<file path="src/rtl/axum_xbar.sv">
// axum_xbar: round-robin N-host to M-device shared bus with base/mask decode and unmapped-address error response
module axum_xbar #(
   parameter int NrHosts      = 2,
   parameter int NrDevices    = 4,
   parameter int DataWidth    = 32,
   parameter int AddressWidth = 32
) (
   input  logic                    clk_i,
   input  logic                    rst_ni,
   input  logic                    host_req_i     [NrHosts],
   output logic                    host_gnt_o     [NrHosts],
   input  logic [AddressWidth-1:0] host_addr_i    [NrHosts],
   input  logic                    host_we_i      [NrHosts],
   input  logic [DataWidth/8-1:0]  host_be_i      [NrHosts],
   input  logic [DataWidth-1:0]    host_wdata_i   [NrHosts],
   output logic                    host_rvalid_o  [NrHosts],
   output logic [DataWidth-1:0]    host_rdata_o   [NrHosts],
   output logic                    host_err_o     [NrHosts],
   output logic                    device_req_o   [NrDevices],
   output logic [AddressWidth-1:0] device_addr_o  [NrDevices],
   output logic                    device_we_o    [NrDevices],
   output logic [DataWidth/8-1:0]  device_be_o    [NrDevices],
   output logic [DataWidth-1:0]    device_wdata_o [NrDevices],
   input  logic                    device_rvalid_i[NrDevices],
   input  logic [DataWidth-1:0]    device_rdata_i [NrDevices],
   input  logic                    device_err_i   [NrDevices],
   input  logic [AddressWidth-1:0] cfg_device_addr_base[NrDevices],
   input  logic [AddressWidth-1:0] cfg_device_addr_mask[NrDevices]
);
   localparam int HW = NrHosts > 1 ? $clog2(NrHosts) : 1;
   localparam int DW = NrDevices > 1 ? $clog2(NrDevices) : 1;
   logic [HW-1:0] rr_q, gnt_idx, pend_host_q;
   logic [DW-1:0] dev_idx, pend_dev_q;
   logic gnt_any, dev_hit, pend_valid_q, pend_unmapped_q;
   logic rsp_valid, rsp_err;
   logic [DataWidth-1:0] rsp_data;
   logic [AddressWidth-1:0] sel_addr;
   always_comb begin
      gnt_any = 1'b0;
      gnt_idx = '0;
      for (int i = NrHosts - 1; i >= 0; i--) begin
         if (host_req_i[(int'(rr_q) + i) % NrHosts]) begin
            gnt_any = 1'b1;
            gnt_idx = HW'((int'(rr_q) + i) % NrHosts);
         end
      end
      gnt_any = gnt_any & rst_ni;
   end
   assign sel_addr = host_addr_i[gnt_idx];
   always_comb begin
      dev_hit = 1'b0;
      dev_idx = '0;
      for (int d = NrDevices - 1; d >= 0; d--) begin
         if ((sel_addr & cfg_device_addr_mask[d]) == (cfg_device_addr_base[d] & cfg_device_addr_mask[d])) begin
            dev_hit = 1'b1;
            dev_idx = DW'(d);
         end
      end
   end
   always_ff @(posedge clk_i) begin
      if (!rst_ni) begin
         rr_q            <= '0;
         pend_valid_q    <= 1'b0;
         pend_host_q     <= '0;
         pend_dev_q      <= '0;
         pend_unmapped_q <= 1'b0;
      end else begin
         pend_valid_q <= gnt_any;
         if (gnt_any) begin
            rr_q            <= gnt_idx == HW'(NrHosts - 1) ? '0 : gnt_idx + 1'b1;
            pend_host_q     <= gnt_idx;
            pend_dev_q      <= dev_idx;
            pend_unmapped_q <= !dev_hit;
         end
      end
   end
   assign rsp_valid = rst_ni && pend_valid_q && (pend_unmapped_q || device_rvalid_i[pend_dev_q]);
   assign rsp_err   = pend_unmapped_q || device_err_i[pend_dev_q];
   assign rsp_data  = pend_unmapped_q ? '0 : device_rdata_i[pend_dev_q];
   for (genvar h = 0; h < NrHosts; h++) begin : g_host
      assign host_gnt_o[h]    = gnt_any && gnt_idx == HW'(h);
      assign host_rvalid_o[h] = rsp_valid && pend_host_q == HW'(h);
      assign host_err_o[h]    = host_rvalid_o[h] && rsp_err;
      assign host_rdata_o[h]  = host_rvalid_o[h] ? rsp_data : '0;
   end
   for (genvar d = 0; d < NrDevices; d++) begin : g_dev
      assign device_req_o[d]   = gnt_any && dev_hit && dev_idx == DW'(d);
      assign device_addr_o[d]  = gnt_any ? sel_addr : '0;
      assign device_we_o[d]    = gnt_any && host_we_i[gnt_idx];
      assign device_be_o[d]    = gnt_any ? host_be_i[gnt_idx] : '0;
      assign device_wdata_o[d] = gnt_any ? host_wdata_i[gnt_idx] : '0;
   end
endmodule

</file>
<file path="config.mk">
export PLATFORM = asap7
export DESIGN_NAME = axum_xbar
export DESIGN_NICKNAME = d
export VERILOG_FILES = /design/src/rtl/axum_xbar.sv
export SDC_FILE = /design/constraint.sdc
export NUM_CORES = 1
export LEC_CHECK = 0
export BUFFER_PORTS_ARGS = -buffer_cell BUFx4_ASAP7_75t_R
export CAP_MARGIN = 20
export CORE_AREA = 1.5 1.5 28.7 28.9
export CORNER = TC
export DETAILED_ROUTE_END_ITERATION = 12
export DIE_AREA = 0 0 30.2 30.4
export PLACE_DENSITY_LB_ADDON = 0.08
export SYNTH_ARGS = -nofsm -noshare
export SYNTH_HDL_FRONTEND = slang
export SYNTH_SLANG_ARGS = --single-unit
</file>
<file path="constraint.sdc">
# times in ps, capacitances in fF
create_clock -name clk_i -period 530 [get_ports clk_i]
set_input_delay 0 -clock clk_i [delete_from_list [all_inputs] [get_ports clk_i]]
set_output_delay 0 -clock clk_i [all_outputs]
set_load 1 [all_outputs]
</file>
==> flow_summary_export.csv, run 1 <==
group,metric,value,unit
status,status,"finished clean",
worst_setup_path,critical_path_arrival,504,ps
worst_setup_path,setup.worst_path.start_class,"flip-flop",
yosys,yosys_warnings,1,
worst_setup_path,critical_path.cell_chain,"AND2x4 -> OA211x2 -> OR4x1 -> OR5x1 -> OR4x1 -> OR5x1 -> AND5x1 -> AND2x2 -> BUFx4",
clock_tree,clk-insertion-delay-late,43,ps
worst_setup_path,startpoint,"rr_q$_SDFFE_PN0P_",
timing,finalWorstPathRequiredPeriod,504.1,ps
drt,drtAntennaViolNets,0,
global_routing,grt_use_m3,23.63,%
floorplanning,top_level_ports,884,
timing,slew_viols_final,0,
yosys,syn-cell-area,139.1,µm²
timing,report.final.hold_viol_count,0,
clock_tree,cts_tree,"done",
power_and_ir_drop,largest_voltage_drop_on_the_vdd_net,1.112,mV
power_and_ir_drop,p_leak,219.8,nW
timing,max-slew-margin-rel,22.43,%
timing,setup_repair_after_global_routing_missed_its_margin,"false",
clock_tree,cts.reportedPaths.clkPinSlew,10,ps
timing,worstMarginPinSlew,248.2,ps
clock_tree,htree_num_levels,1,
clock_tree,cts_buffers,3,
drt,drt_drc_violations_left,0,
floorplanning,die_area,918.1,µm²
finish,post_route_cells_drive_above_1_share,61.21,%
yosys,synth.avg_cell_area,0.09379,µm²
timing,setup_total_negative_slack,0,ps
global_routing,m2_usage,22.72,%
global_routing,grt_use_total,12.70,%
clock_tree,post_cts.repair.setup_buffers,0,
floorplanning,die_wd,30.20,µm
worst_setup_path,worst_path_dominant_cell_family,"simple AND/OR/NAND/NOR gates",
placement,place.port_buffers,883,
finish,fin_cells,2341,
global_routing,grt_most_used_layer,"M3",
global_routing,overflow_left_after_global_routing,0,
yosys,synth.net_count,2017,
timing,layout_worst_path_cycle_share,95.11,%
yosys,netlist.area_leader.share,14.78,%
timing,hold_slack,13.43,ps
floorplanning,core,740.7,µm²
floorplanning,die_h,30.40,µm
yosys,synth_sequential_area_ratio,1.258,%
global_routing,wire_length_of_the_first_global_routing_pass,13310,µm
finish,antenna_cells_inserted,0,
placement,placed_cells_incl_taps,2336,
clock_tree,clk_root_buffer_cell,"BUFx8",
yosys,complex_gate_fraction_of_the_synthesized_area,30.23,%
finish,final.fill_count,3865,
placement,gp_congestion,0.6079,
drt,route.final.wire_length,10380,µm
worst_setup_path,critical_path.endpoint_type,"output port",
yosys,post_synthesis_simple_gate_area_fraction,32.66,%
floorplanning,placementRows,101,
worst_setup_path,cpMaxStageDelayCell,"DFFHQNx1",
worst_setup_path,cp_num_buf_inv,1,
clock_tree,ctsLongestPathBuffers,2,
floorplanning,initial_standard_cell_utilization_of_the_core,18.78,%
finish,layout-area-overhead-vs-synth,56.02,%
yosys,synth_seq_cells,6,
yosys,adder_cell_share_of_the_synthesized_area,0,%
worst_setup_path,critical_path_class,"flip-flop to output port",
worst_setup_path,rr_startpoint,"rr_q$_SDFFE_PN0P_",
drt,dr.pass1.iters,4,
yosys,post_synth_xor_area_fraction,13.03,%
global_routing,grt_max_degree,85,
drt,routed_via_density,7.745,
clock_tree,cts_sinks,6,
global_routing,vias_in_the_first_global_route,16230,
yosys,syn_inst,1483,
job,cap_violations,0,
timing,timing.final.setup_violations,0,
timing,maximum_clock_rate,1984,MHz
global_routing,groute.layer.m4.usage,9.857,%
drt,detailroute.via_count,18130,
timing,finClkSkew,1.072,ps
worst_setup_path,crit_required,530,ps
min_path,hp-start,"rst_ni",
drt,routed_wire_length_per_instance,4.435,µm
drt,drt_first_iter_violations,370,
finish,finalNetCount,2623,
min_path,holdCritPathClass,"input pin to flip-flop",
worst_setup_path,cpPeakStageDelay,68,ps
yosys,synth_area_leaders,"BUFx2, XOR2x2, OA211x2",
power_and_ir_drop,power.density_cell_area,2350,nW/µm²
worst_setup_path,path_max_fanout,44,
yosys,synth_comb_area_leader,"simple AND/OR/NAND/NOR gates",
yosys,synth_cell_types,40,
yosys,yosysTopAreaCell,"BUFx2",
placement,hpwl,9160,µm
metal layers:
metal	wire, µm	part of all wire [%]	vias up
M1	-	-	6298
M2	3252	31	9499
M3	4393	42	1778
M4	1748	17	539
M5	949	9.1	14
M6	36	0.35	4
M7	2	0.019	-
cell families (layout without fill, tap and decap cells):
kind of cell | after synthesis | count (layout)
buffers and inverters | 512 | 1117
AND/OR/NAND/NOR | 488 | 488
AO/OA/AOI/OAI | 364 | 364
XOR/XNOR | 113 | 113
flip-flops | 6 | 6
tightest hold or removal path, cell delays in order:
cell    delay (ps)
BUFx2           16
BUFx4           27
OA31x2          24
sequential cells by signal (all words and copies together) (netlist names):
name / flops
pend_dev_q: 2
pend_host_q: 1
pend_unmapped_q: 1
pend_valid_q: 1
rr_q: 1
cells in the mapped netlist:
master	instances
AO211x2	3
OR2x2	6
BUFx6f	3
BUFx2	282
OA211x2	100
DFFHQNx1	6
AND2x2	53
AND4x1	63
INVx2	1
OR3x1	53
AO32x1	68
OAI22x1	2
BUFx3	15
OA31x2	1
NAND3x1	1
AO22x1	7
BUFx4f	2
OA21x2	64
AOI22x1	1
AO222x2	2
AOI221x1	1
AO221x1	14
INVx1	209
XOR2x2	110
AND3x1	103
AND2x4	1
XNOR2x2	3
AOI21x1	5
AND5x1	11
AO33x2	23
OR4x1	33
NAND2x2	1
NOR2x1	71
AOI211x1	3
NAND2x1	74
OAI21x1	16
AND5x2	1
OR5x1	14
NOR3x1	3
AO21x1	54
worst paths after layout:
kind | endpoint | slack, ps | cells past startpoint
hold reg to reg | pend_host_q$_SDFFE_PN0P_ | 71 | 2
setup reg to reg | pend_dev_q[0]$_SDFFE_PN0P_ | 81 | 9
hold / removal | pend_dev_q[0]$_SDFFE_PN0P_ | 13 | 3
setup / recovery | device_req_o[0] | 26 | 9
cell usage in the layout, fill, tap and decap left out, types with 2 or more instances in the layout:
cell type,count
AO32x1,68
AND2x2,53
OR3x1,53
XNOR2x2,3
AO21x1,53
BUFx10,3
XOR2x2,110
OR2x2,6
AO211x2,3
AO22x1,7
DFFHQNx1,5
OR4x1,33
AND4x1,63
NOR3x1,3
BUFx3,12
BUFx4,883
AND3x1,103
INVx1,209
BUFx2,2
AOI21x1,5
OAI22x1,2
NOR2x1,71
AOI211x1,3
AO222x2,2
AO33x2,23
AND5x1,11
BUFx8,3
OA21x2,64
BUFx6f,4
NAND2x1,74
OR5x1,14
AO221x1,14
OAI21x1,16
OA211x2,100
power breakdown:
| part | switching [mW] | internal [mW] | total (mW) | leakage (nW) |
|---|---|---|---|---|
| combinational | 0.191 | 0.277 | 0.468 | 218 |
| sequential | 0.000694 | 0.0142 | 0.0149 | 1.46 |
| clock | 0.00596 | 0.0209 | 0.0268 | 0.784 |
layout make-up:
cell class,count,area [µm²],share of cell area [%]
multi-input combinational,965,105.6,48.67
timing repair buffer,903,92.44,42.60
inverter,210,9.200,4.239
tap,253,7.377,3.400
sequential,6,1.779,0.8197
clock buffer,4,0.5978,0.2755
metrics by stage:
| step | setup slack, ps | power (mW) | util [%] | cell area [µm²] |
|---|---|---|---|---|
| finish | 25.92 | 0.5100 | 29.30 | 217.0 |
| CTS | 26.90 | 0.5119 | 29.30 | 217.0 |
| detailed placement | 76.81 | 0.4838 | 29.21 | 216.3 |
| floorplan | 150.0 | 0.2636 | - | 139.1 |
| global placement | 81.67 | 0.4842 | 29.21 | 216.3 |
| global route | 14.15 | 0.5283 | 29.30 | 217.0 |
timing repair:
action	CTS	global route
gates resized for setup	0	0
endpoints found under the hold margin	1	0
hold buffers	1	0
Power figures use the tool's default switching activity.
==> inputs of run 2 (changes only) <==
--- a/config.mk
+++ b/config.mk
@@ -11,7 +11,7 @@
 export CORNER = TC
 export DETAILED_ROUTE_END_ITERATION = 12
 export DIE_AREA = 0 0 30.2 30.4
-export PLACE_DENSITY_LB_ADDON = 0.08
+export PLACE_DENSITY = 0.44
 export SYNTH_ARGS = -nofsm -noshare
 export SYNTH_HDL_FRONTEND = slang
 export SYNTH_SLANG_ARGS = --single-unit
==> flow_summary_export.csv, run 2 (synthesis results as in run 1) <==
group,metric,value,unit
status,status,"finished with violations",
status,violations,"setup timing",
worst_setup_path,cpMaxStageDelayCell,"DFFHQNx1",
global_routing,wire_length_of_the_first_global_routing_pass,13890,µm
worst_setup_path,critical_path.endpoint_type,"output port",
worst_setup_path,critical_path.cell_chain,"NAND2x2 -> BUFx10 -> AND3x1 -> OR3x1 -> AO33x2 -> OR4x1 -> OR5x1 -> AND5x1 -> AND2x2 -> BUFx4",
timing,finClkSkew,1.193,ps
floorplanning,placementRows,101,
clock_tree,clk-insertion-delay-late,43,ps
drt,route.final.wire_length,10870,µm
clock_tree,cts.reportedPaths.clkPinSlew,11,ps
clock_tree,post_cts.repair.setup_buffers,0,
clock_tree,cts_buffers,3,
floorplanning,top_level_ports,884,
worst_setup_path,critical_path_class,"flip-flop to output port",
min_path,holdCritPathClass,"input pin to flip-flop",
finish,top_register,"pend_dev_q",
placement,place.port_buffers,883,
global_routing,overflow_left_after_global_routing,0,
worst_setup_path,crit_required,530,ps
timing,worst_slack,-59.90,ps
placement,detailed_place.area,216.4,µm²
finish,final_core_util,29.33,%
timing,finalWorstPathRequiredPeriod,589.9,ps
worst_setup_path,setup.worst_path.start_class,"flip-flop",
placement,detailedPlace.worstSlack,73.48,ps
finish,mostFrequentLayoutCells,"BUFx4, INVx1, XOR2x2, AND3x1, OA211x2",
worst_setup_path,path_max_fanout,94,
timing,hold_slack,18.58,ps
clock_tree,cts_sinks,6,
clock_tree,ctsLongestPathBuffers,2,
timing,setup_total_negative_slack,-185.5,ps
timing,max-slew-margin-rel,1.850,%
timing,timing.final.setup_violations,4,
job,cap_violations,0,
finish,leading_cell_type_in_the_layout_fill_and_taps_excluded,"BUFx4",
placement,gp_congestion,0.6210,
timing,report.final.hold_viol_count,0,
finish,finalNetCount,2625,
timing,maximum_clock_rate,1695,MHz
drt,routed_via_density,7.868,
finish,post_route_cells_drive_above_1_share,61.29,%
drt,drtAntennaViolNets,0,
global_routing,grt_use_total,13.33,%
floorplanning,die_h,30.40,µm
power_and_ir_drop,p_leak,219.8,nW
worst_setup_path,cpPeakStageDelay,70,ps
clock_tree,clk_root_buffer_cell,"BUFx8",
timing,worstMarginPinSlew,314.1,ps
power_and_ir_drop,power.density_cell_area,2385,nW/µm²
finish,final-seq-area,1.779,µm²
finish,largest_register_ffs,2,
placement,hpwl,9590,µm
power_and_ir_drop,largest_voltage_drop_on_the_vdd_net,1.353,mV
finish,finish.instance_area,217.2,µm²
drt,detailroute.via_count,18440,
drt,drt_drc_violations_left,0,
floorplanning,die_area,918.1,µm²
drt,routed_wire_length_per_instance,4.639,µm
floorplanning,die_wd,30.20,µm
drt,dr.pass1.iters,4,
clock_tree,htree_num_levels,1,
floorplanning,initial_standard_cell_utilization_of_the_core,18.78,%
drt,drt_first_iter_violations,392,
finish,antenna_cells_inserted,0,
global_routing,grt_max_degree,98,
finish,final.fill_count,3743,
floorplanning,core,740.7,µm²
clock_tree,cts_tree,"done",
timing,layout_worst_path_cycle_share,111.3,%
finish,multi_input_comb_area,105.8,µm²
timing,slew_viols_final,0,
worst_setup_path,critical_path_arrival,590,ps
global_routing,vias_in_the_first_global_route,16420,
finish,layout-area-overhead-vs-synth,56.18,%
==> run 2: cell types whose count changed in the layout (fill, tap and decap cells not counted), sizes merged <==
cell and delta:
BUF +2
==> run 2: power breakdown <==
group          internal [mW]  total, mW  switching [mW]
combinational          0.277      0.475           0.197
sequential            0.0142     0.0149        0.000777
clock                 0.0209     0.0283         0.00736
total                  0.312      0.518           0.206
==> run 2: cell type report <==
cell class / count / share of cell area (%)
Clock buffer: 4 / 0.2752
Multi-Input combinational cell: 965 / 48.70
Tap cell: 253 / 3.396
Timing Repair Buffer: 905 / 42.58
Inverter: 210 / 4.235
Sequential cell: 6 / 0.8188
==> run 2: per-stage QoR <==
stage | power, mW | instances
after floorplan | 0.2636 | 1483
after global placement | 0.4881 | 2338
after detailed placement | 0.4878 | 2338
after CTS | 0.5182 | 2343
after global routing | 0.5347 | 2343
final | 0.5180 | 2343
==> run 2: path summary, 6_finish.rpt <==
path	startpoint	end	slack [ps]	depth (start not counted)
worst max-delay path	rr_q$_SDFFE_PN0P_	device_req_o[0]	-60	10
worst min-delay path	rst_ni	pend_dev_q[0]$_SDFFE_PN0P_	19	3
worst max register to register	rr_q$_SDFFE_PN0P_	pend_dev_q[0]$_SDFFE_PN0P_	12	9
worst min register to register	pend_host_q$_SDFFE_PN0P_	pend_host_q$_SDFFE_PN0P_	72	2
==> run 2: critical path, delay by kind of cell, from the launching register on <==
| kind | cells | cell delay, ps |
|---|---|---|
| and+or+nand+nor | 7 | 283 |
| AOI/OAI and AO/OA | 1 | 38 |
| buffers and inverters | 2 | 59 |
| DFF | 1 | 70 |
==> run 2: routing by layer <==
metal / wire length [µm] / GRT usage [%]
M4: 1991 / 11.03
M2: 3626 / 25.70
M6: 0 / 0
M7: 0 / 0
M3: 4550 / 24.35
M5: 701 / 4.953
==> run 2: repair_timing <==
item	in CTS	in global routing
endpoints found under the setup margin	0	4
hold buffers	1	0
hold endpoints to repair	1	0
resized for setup	0	1
==> inputs of run 3 (changes only) <==
==> config.mk (replaced) <==
export PLATFORM = asap7
export DESIGN_NAME = axum_xbar
export DESIGN_NICKNAME = d
export VERILOG_FILES = /design/src/rtl/axum_xbar.sv
export SDC_FILE = /design/constraint.sdc
export NUM_CORES = 1
export LEC_CHECK = 0
export ABC_AREA = 1
export BUFFER_PORTS_ARGS = -buffer_cell BUFx4_ASAP7_75t_R
export CAP_MARGIN = 20
export CORE_AREA = 1.5 1.5 29 29.2
export CORNER = TC
export CTS_BUF_LIST = BUFx4_ASAP7_75t_R
export DETAILED_ROUTE_END_ITERATION = 12
export DIE_AREA = 0 0 30.5 30.7
export PLACE_DENSITY = 0.44
export SKIP_LAST_GASP = 1
export SYNTH_ARGS = -nofsm -noshare
export SYNTH_HDL_FRONTEND = slang
export SYNTH_SLANG_ARGS = --single-unit
==> flow_summary_export.csv, run 3 <==
group,metric,value,unit
yosys,syn_inst,1526,
yosys,synth.most_common_cell,"BUFx2",
finish,antenna_cells_inserted,0,
yosys,synth_sequential_area_ratio,1.207,%
global_routing,wire_length_of_the_first_global_routing_pass,11350,µm
worst_setup_path,critical_path_class,"flip-flop to output port",
placement,gp_congestion,0.5850,
placement,detailed_place.area,222.7,µm²
min_path,min_delay_worst_endpoint,"pend_dev_q[1]$_SDFFE_PN0P_",
finish,finish.instance_area,223.5,µm²
finish,layout-area-overhead-vs-synth,54.20,%
floorplanning,initial_standard_cell_utilization_of_the_core,19.15,%
worst_setup_path,path_max_fanout,20,
finish,leading_cell_type_in_the_layout_fill_and_taps_excluded,"BUFx4",
job,cap_violations,0,
finish,final.fill_count,3825,
worst_setup_path,critical_path_arrival,499,ps
min_path,hold-path-cell-count,3,
yosys,synth_area_leaders,"AOI21x1, OAI21x1, BUFx2",
drt,dr_wl_m4,1393,µm
drt,route.final.wire_length,8494,µm
timing,setup_total_negative_slack,0,ps
yosys,synth_top_cells_by_count,"BUFx2, INVx1, AOI21x1, OAI21x1, NOR2x1",
clock_tree,ctsLongestPathBuffers,2,
drt,dr.pass1.iters,4,
worst_setup_path,worst_path_dominant_cell_family,"simple AND/OR/NAND/NOR gates",
drt,drtAntennaViolNets,0,
timing,slew_viols_final,0,
worst_setup_path,crit_required,530,ps
min_path,hp-start,"rst_ni",
power_and_ir_drop,power.density_cell_area,2211,nW/µm²
yosys,yosys_warnings,1,
worst_setup_path,r2r_cells,14,
drt,drt_first_iter_violations,177,
worst_setup_path,critical_path.cell_chain,"NAND2x2 -> BUFx6f -> AOI21x1 -> OAI21x1 -> XOR2x2 -> NAND2x1 -> NOR2x1 -> NAND2x1 -> NOR2x1 -> AOI21x1 -> OAI21x1 -> NOR2x1 -> BUFx4",
power_and_ir_drop,largest_voltage_drop_on_the_vdd_net,1.436,mV
placement,place.port_buffers,883,
finish,top_register,"pend_dev_q",
yosys,syn-cell-area,145.0,µm²
drt,routed-wl-m3,3639,µm
timing,worstMarginPinSlew,238.8,ps
worst_setup_path,crit-reg2reg-capture,"pend_unmapped_q$_SDFFE_PN0P_",
floorplanning,die_wd,30.50,µm
drt,routed_wire_length_per_instance,3.527,µm
yosys,netlist.area_leader.share,14.64,%
clock_tree,clk_root_buffer_cell,"BUFx4",
clock_tree,cts_hold_repair.buffers,0,
drt,detailroute.via_count,16250,
worst_setup_path,cpPeakStageDelay,62,ps
global_routing,vias_in_the_first_global_route,15370,
finish,multi_input_comb_area,110.2,µm²
finish,final-seq-area,1.779,µm²
finish,post_route_cells_drive_above_1_share,52.04,%
timing,max-slew-margin-rel,25.37,%
worst_setup_path,cp_num_buf_inv,2,
yosys,synth_cell_types,26,
yosys,yosysTopAreaCell,"AOI21x1",
clock_tree,cts.reportedPaths.clkPinSlew,13,ps
yosys,asyncSetResetFlopFracSynth,0,%
timing,setup_repair_after_global_routing_missed_its_margin,"false",
finish,final_core_util,29.53,%
worst_setup_path,setup.worst_path.start_class,"flip-flop",
worst_setup_path,cpMaxStageDelayCell,"DFFHQNx1",
clock_tree,clk-insertion-delay-late,46,ps
finish,largest_register_ffs,2,
timing,maximum_clock_rate,2005,MHz
clock_tree,cts_tree,"done",
worst_setup_path,ff2ff_setup_slack,98,ps
global_routing,grt_max_degree,67,
floorplanning,die_h,30.70,µm
clock_tree,htree_num_levels,1,
worst_setup_path,critical_path.endpoint_type,"output port",
placement,hpwl,7739,µm
clock_tree,cts_sinks,6,
timing,finalWorstPathRequiredPeriod,498.7,ps
yosys,synth_ff_type,"DFFHQNx1",
global_routing,grt_use_total,10.38,%
yosys,synth.avg_cell_area,0.09499,µm²
floorplanning,placementRows,102,
min_path,holdCritPathClass,"input pin to flip-flop",
yosys,synth.net_count,2060,
drt,drt_drc_violations_left,0,
worst_setup_path,crit_top_cell,"NOR2x1",
power_and_ir_drop,p_leak,220.8,nW
timing,hold_slack,13.94,ps
worst_setup_path,rr_startpoint,"rr_q$_SDFFE_PN0P_",
floorplanning,top_level_ports,884,
drt,routed_via_density,6.749,
global_routing,overflow_left_after_global_routing,0,
drt,routedLengthm2,2801,µm
finish,mostFrequentLayoutCells,"BUFx4, INVx1, AOI21x1, OAI21x1, NOR2x1",
finish,finalNetCount,2687,
clock_tree,cts_buffers,3,
timing,report.final.hold_viol_count,0,
timing,timing.final.setup_violations,0,
status,status,"finished clean",
timing,layout_worst_path_cycle_share,94.10,%
timing,finClkSkew,0.7358,ps
floorplanning,core,757.0,µm²
yosys,synth_seq_cells,6,
floorplanning,die_area,936.4,µm²
run 3: worst max-delay path by stage:
stage | start | end | slack (ps) | cells after the start
2_1_floorplan | rr_q$_SDFFE_PN0P_ | pend_dev_q[1]$_SDFFE_PN0P_ | 174 | 14
3_3_place_gp | rr_q$_SDFFE_PN0P_ | device_req_o[0] | 79 | 15
3_5_place_dp | rr_q$_SDFFE_PN0P_ | device_req_o[0] | 76 | 14
4_1_cts | rr_q$_SDFFE_PN0P_ | device_req_o[0] | 22 | 14
5_1_grt | rr_q$_SDFFE_PN0P_ | device_req_o[1] | 3 | 13
6_report | rr_q$_SDFFE_PN0P_ | device_req_o[1] | 31 | 13
run 3: worst reg2reg max path: stages, from the launching register on:
cell      delay, ps
DFFHQNx1         62
NAND2x2          57
BUFx6f           53
AOI21x1          38
INVx1            36
NAND3x1          16
AOI21x1          15
NOR2x1           18
NAND2x1          19
NOR2x1           16
NAND2x1          18
NOR2x1           21
INVx1            23
NAND2x1          15
OAI21x1          14
run 3: kinds of logic (layout without fill, tap and decap cells):
logic type / Yosys count / after routing / share of synthesized area, %
AND/OR/NAND/NOR: 369 / 369 / 25.99
flip-flops: 6 / 6 / 1.207
XOR/XNOR: 35 / 35 / 3.872
buffers and inverters: 531 / 1157 / 22.76
AO/OA/AOI/OAI: 585 / 585 / 46.17
run 3: timing repair:
action                     4_1_cts  5_1_grt
resized for setup                0        0
setup buffers                    0        4
setup endpoints to repair        0        1
run 3: cell type report:
cell class | instances | area share [%]
Tap cell | 256 | 3.340
Clock buffer | 4 | 0.1826
Timing Repair Buffer | 906 | 41.51
Sequential cell | 6 | 0.7958
Multi-Input combinational cell | 989 | 49.31
Inverter | 247 | 4.866
run 3: per-layer routing:
layer,share of wire [%],up-vias,global-route usage (%)
M7,0,-,0
M6,0,0,0
M5,7.8,0,4.011
M4,16,409,8.194
M3,43,1330,19.61
M2,33,8440,19.36
M1,-,6073,-
run 3: report_power, final:
part / internal, mW / switching (mW) / leakage (nW) / total (mW)
combinational: 0.241 / 0.219 / 219 / 0.460
clock: 0.0134 / 0.00567 / 0.477 / 0.0190
sequential: 0.0142 / 0.000480 / 1.46 / 0.0147
run 3: stage by stage:
stage                     power [mW]  setup slack, ps  cells
after floorplan               0.2741            173.7   1526
after global placement        0.4792            79.09   2400
after detailed placement      0.4798            76.42   2400
after CTS                     0.4998            21.63   2404
after global routing          0.5178            3.443   2408
final                         0.4942            31.26   2408
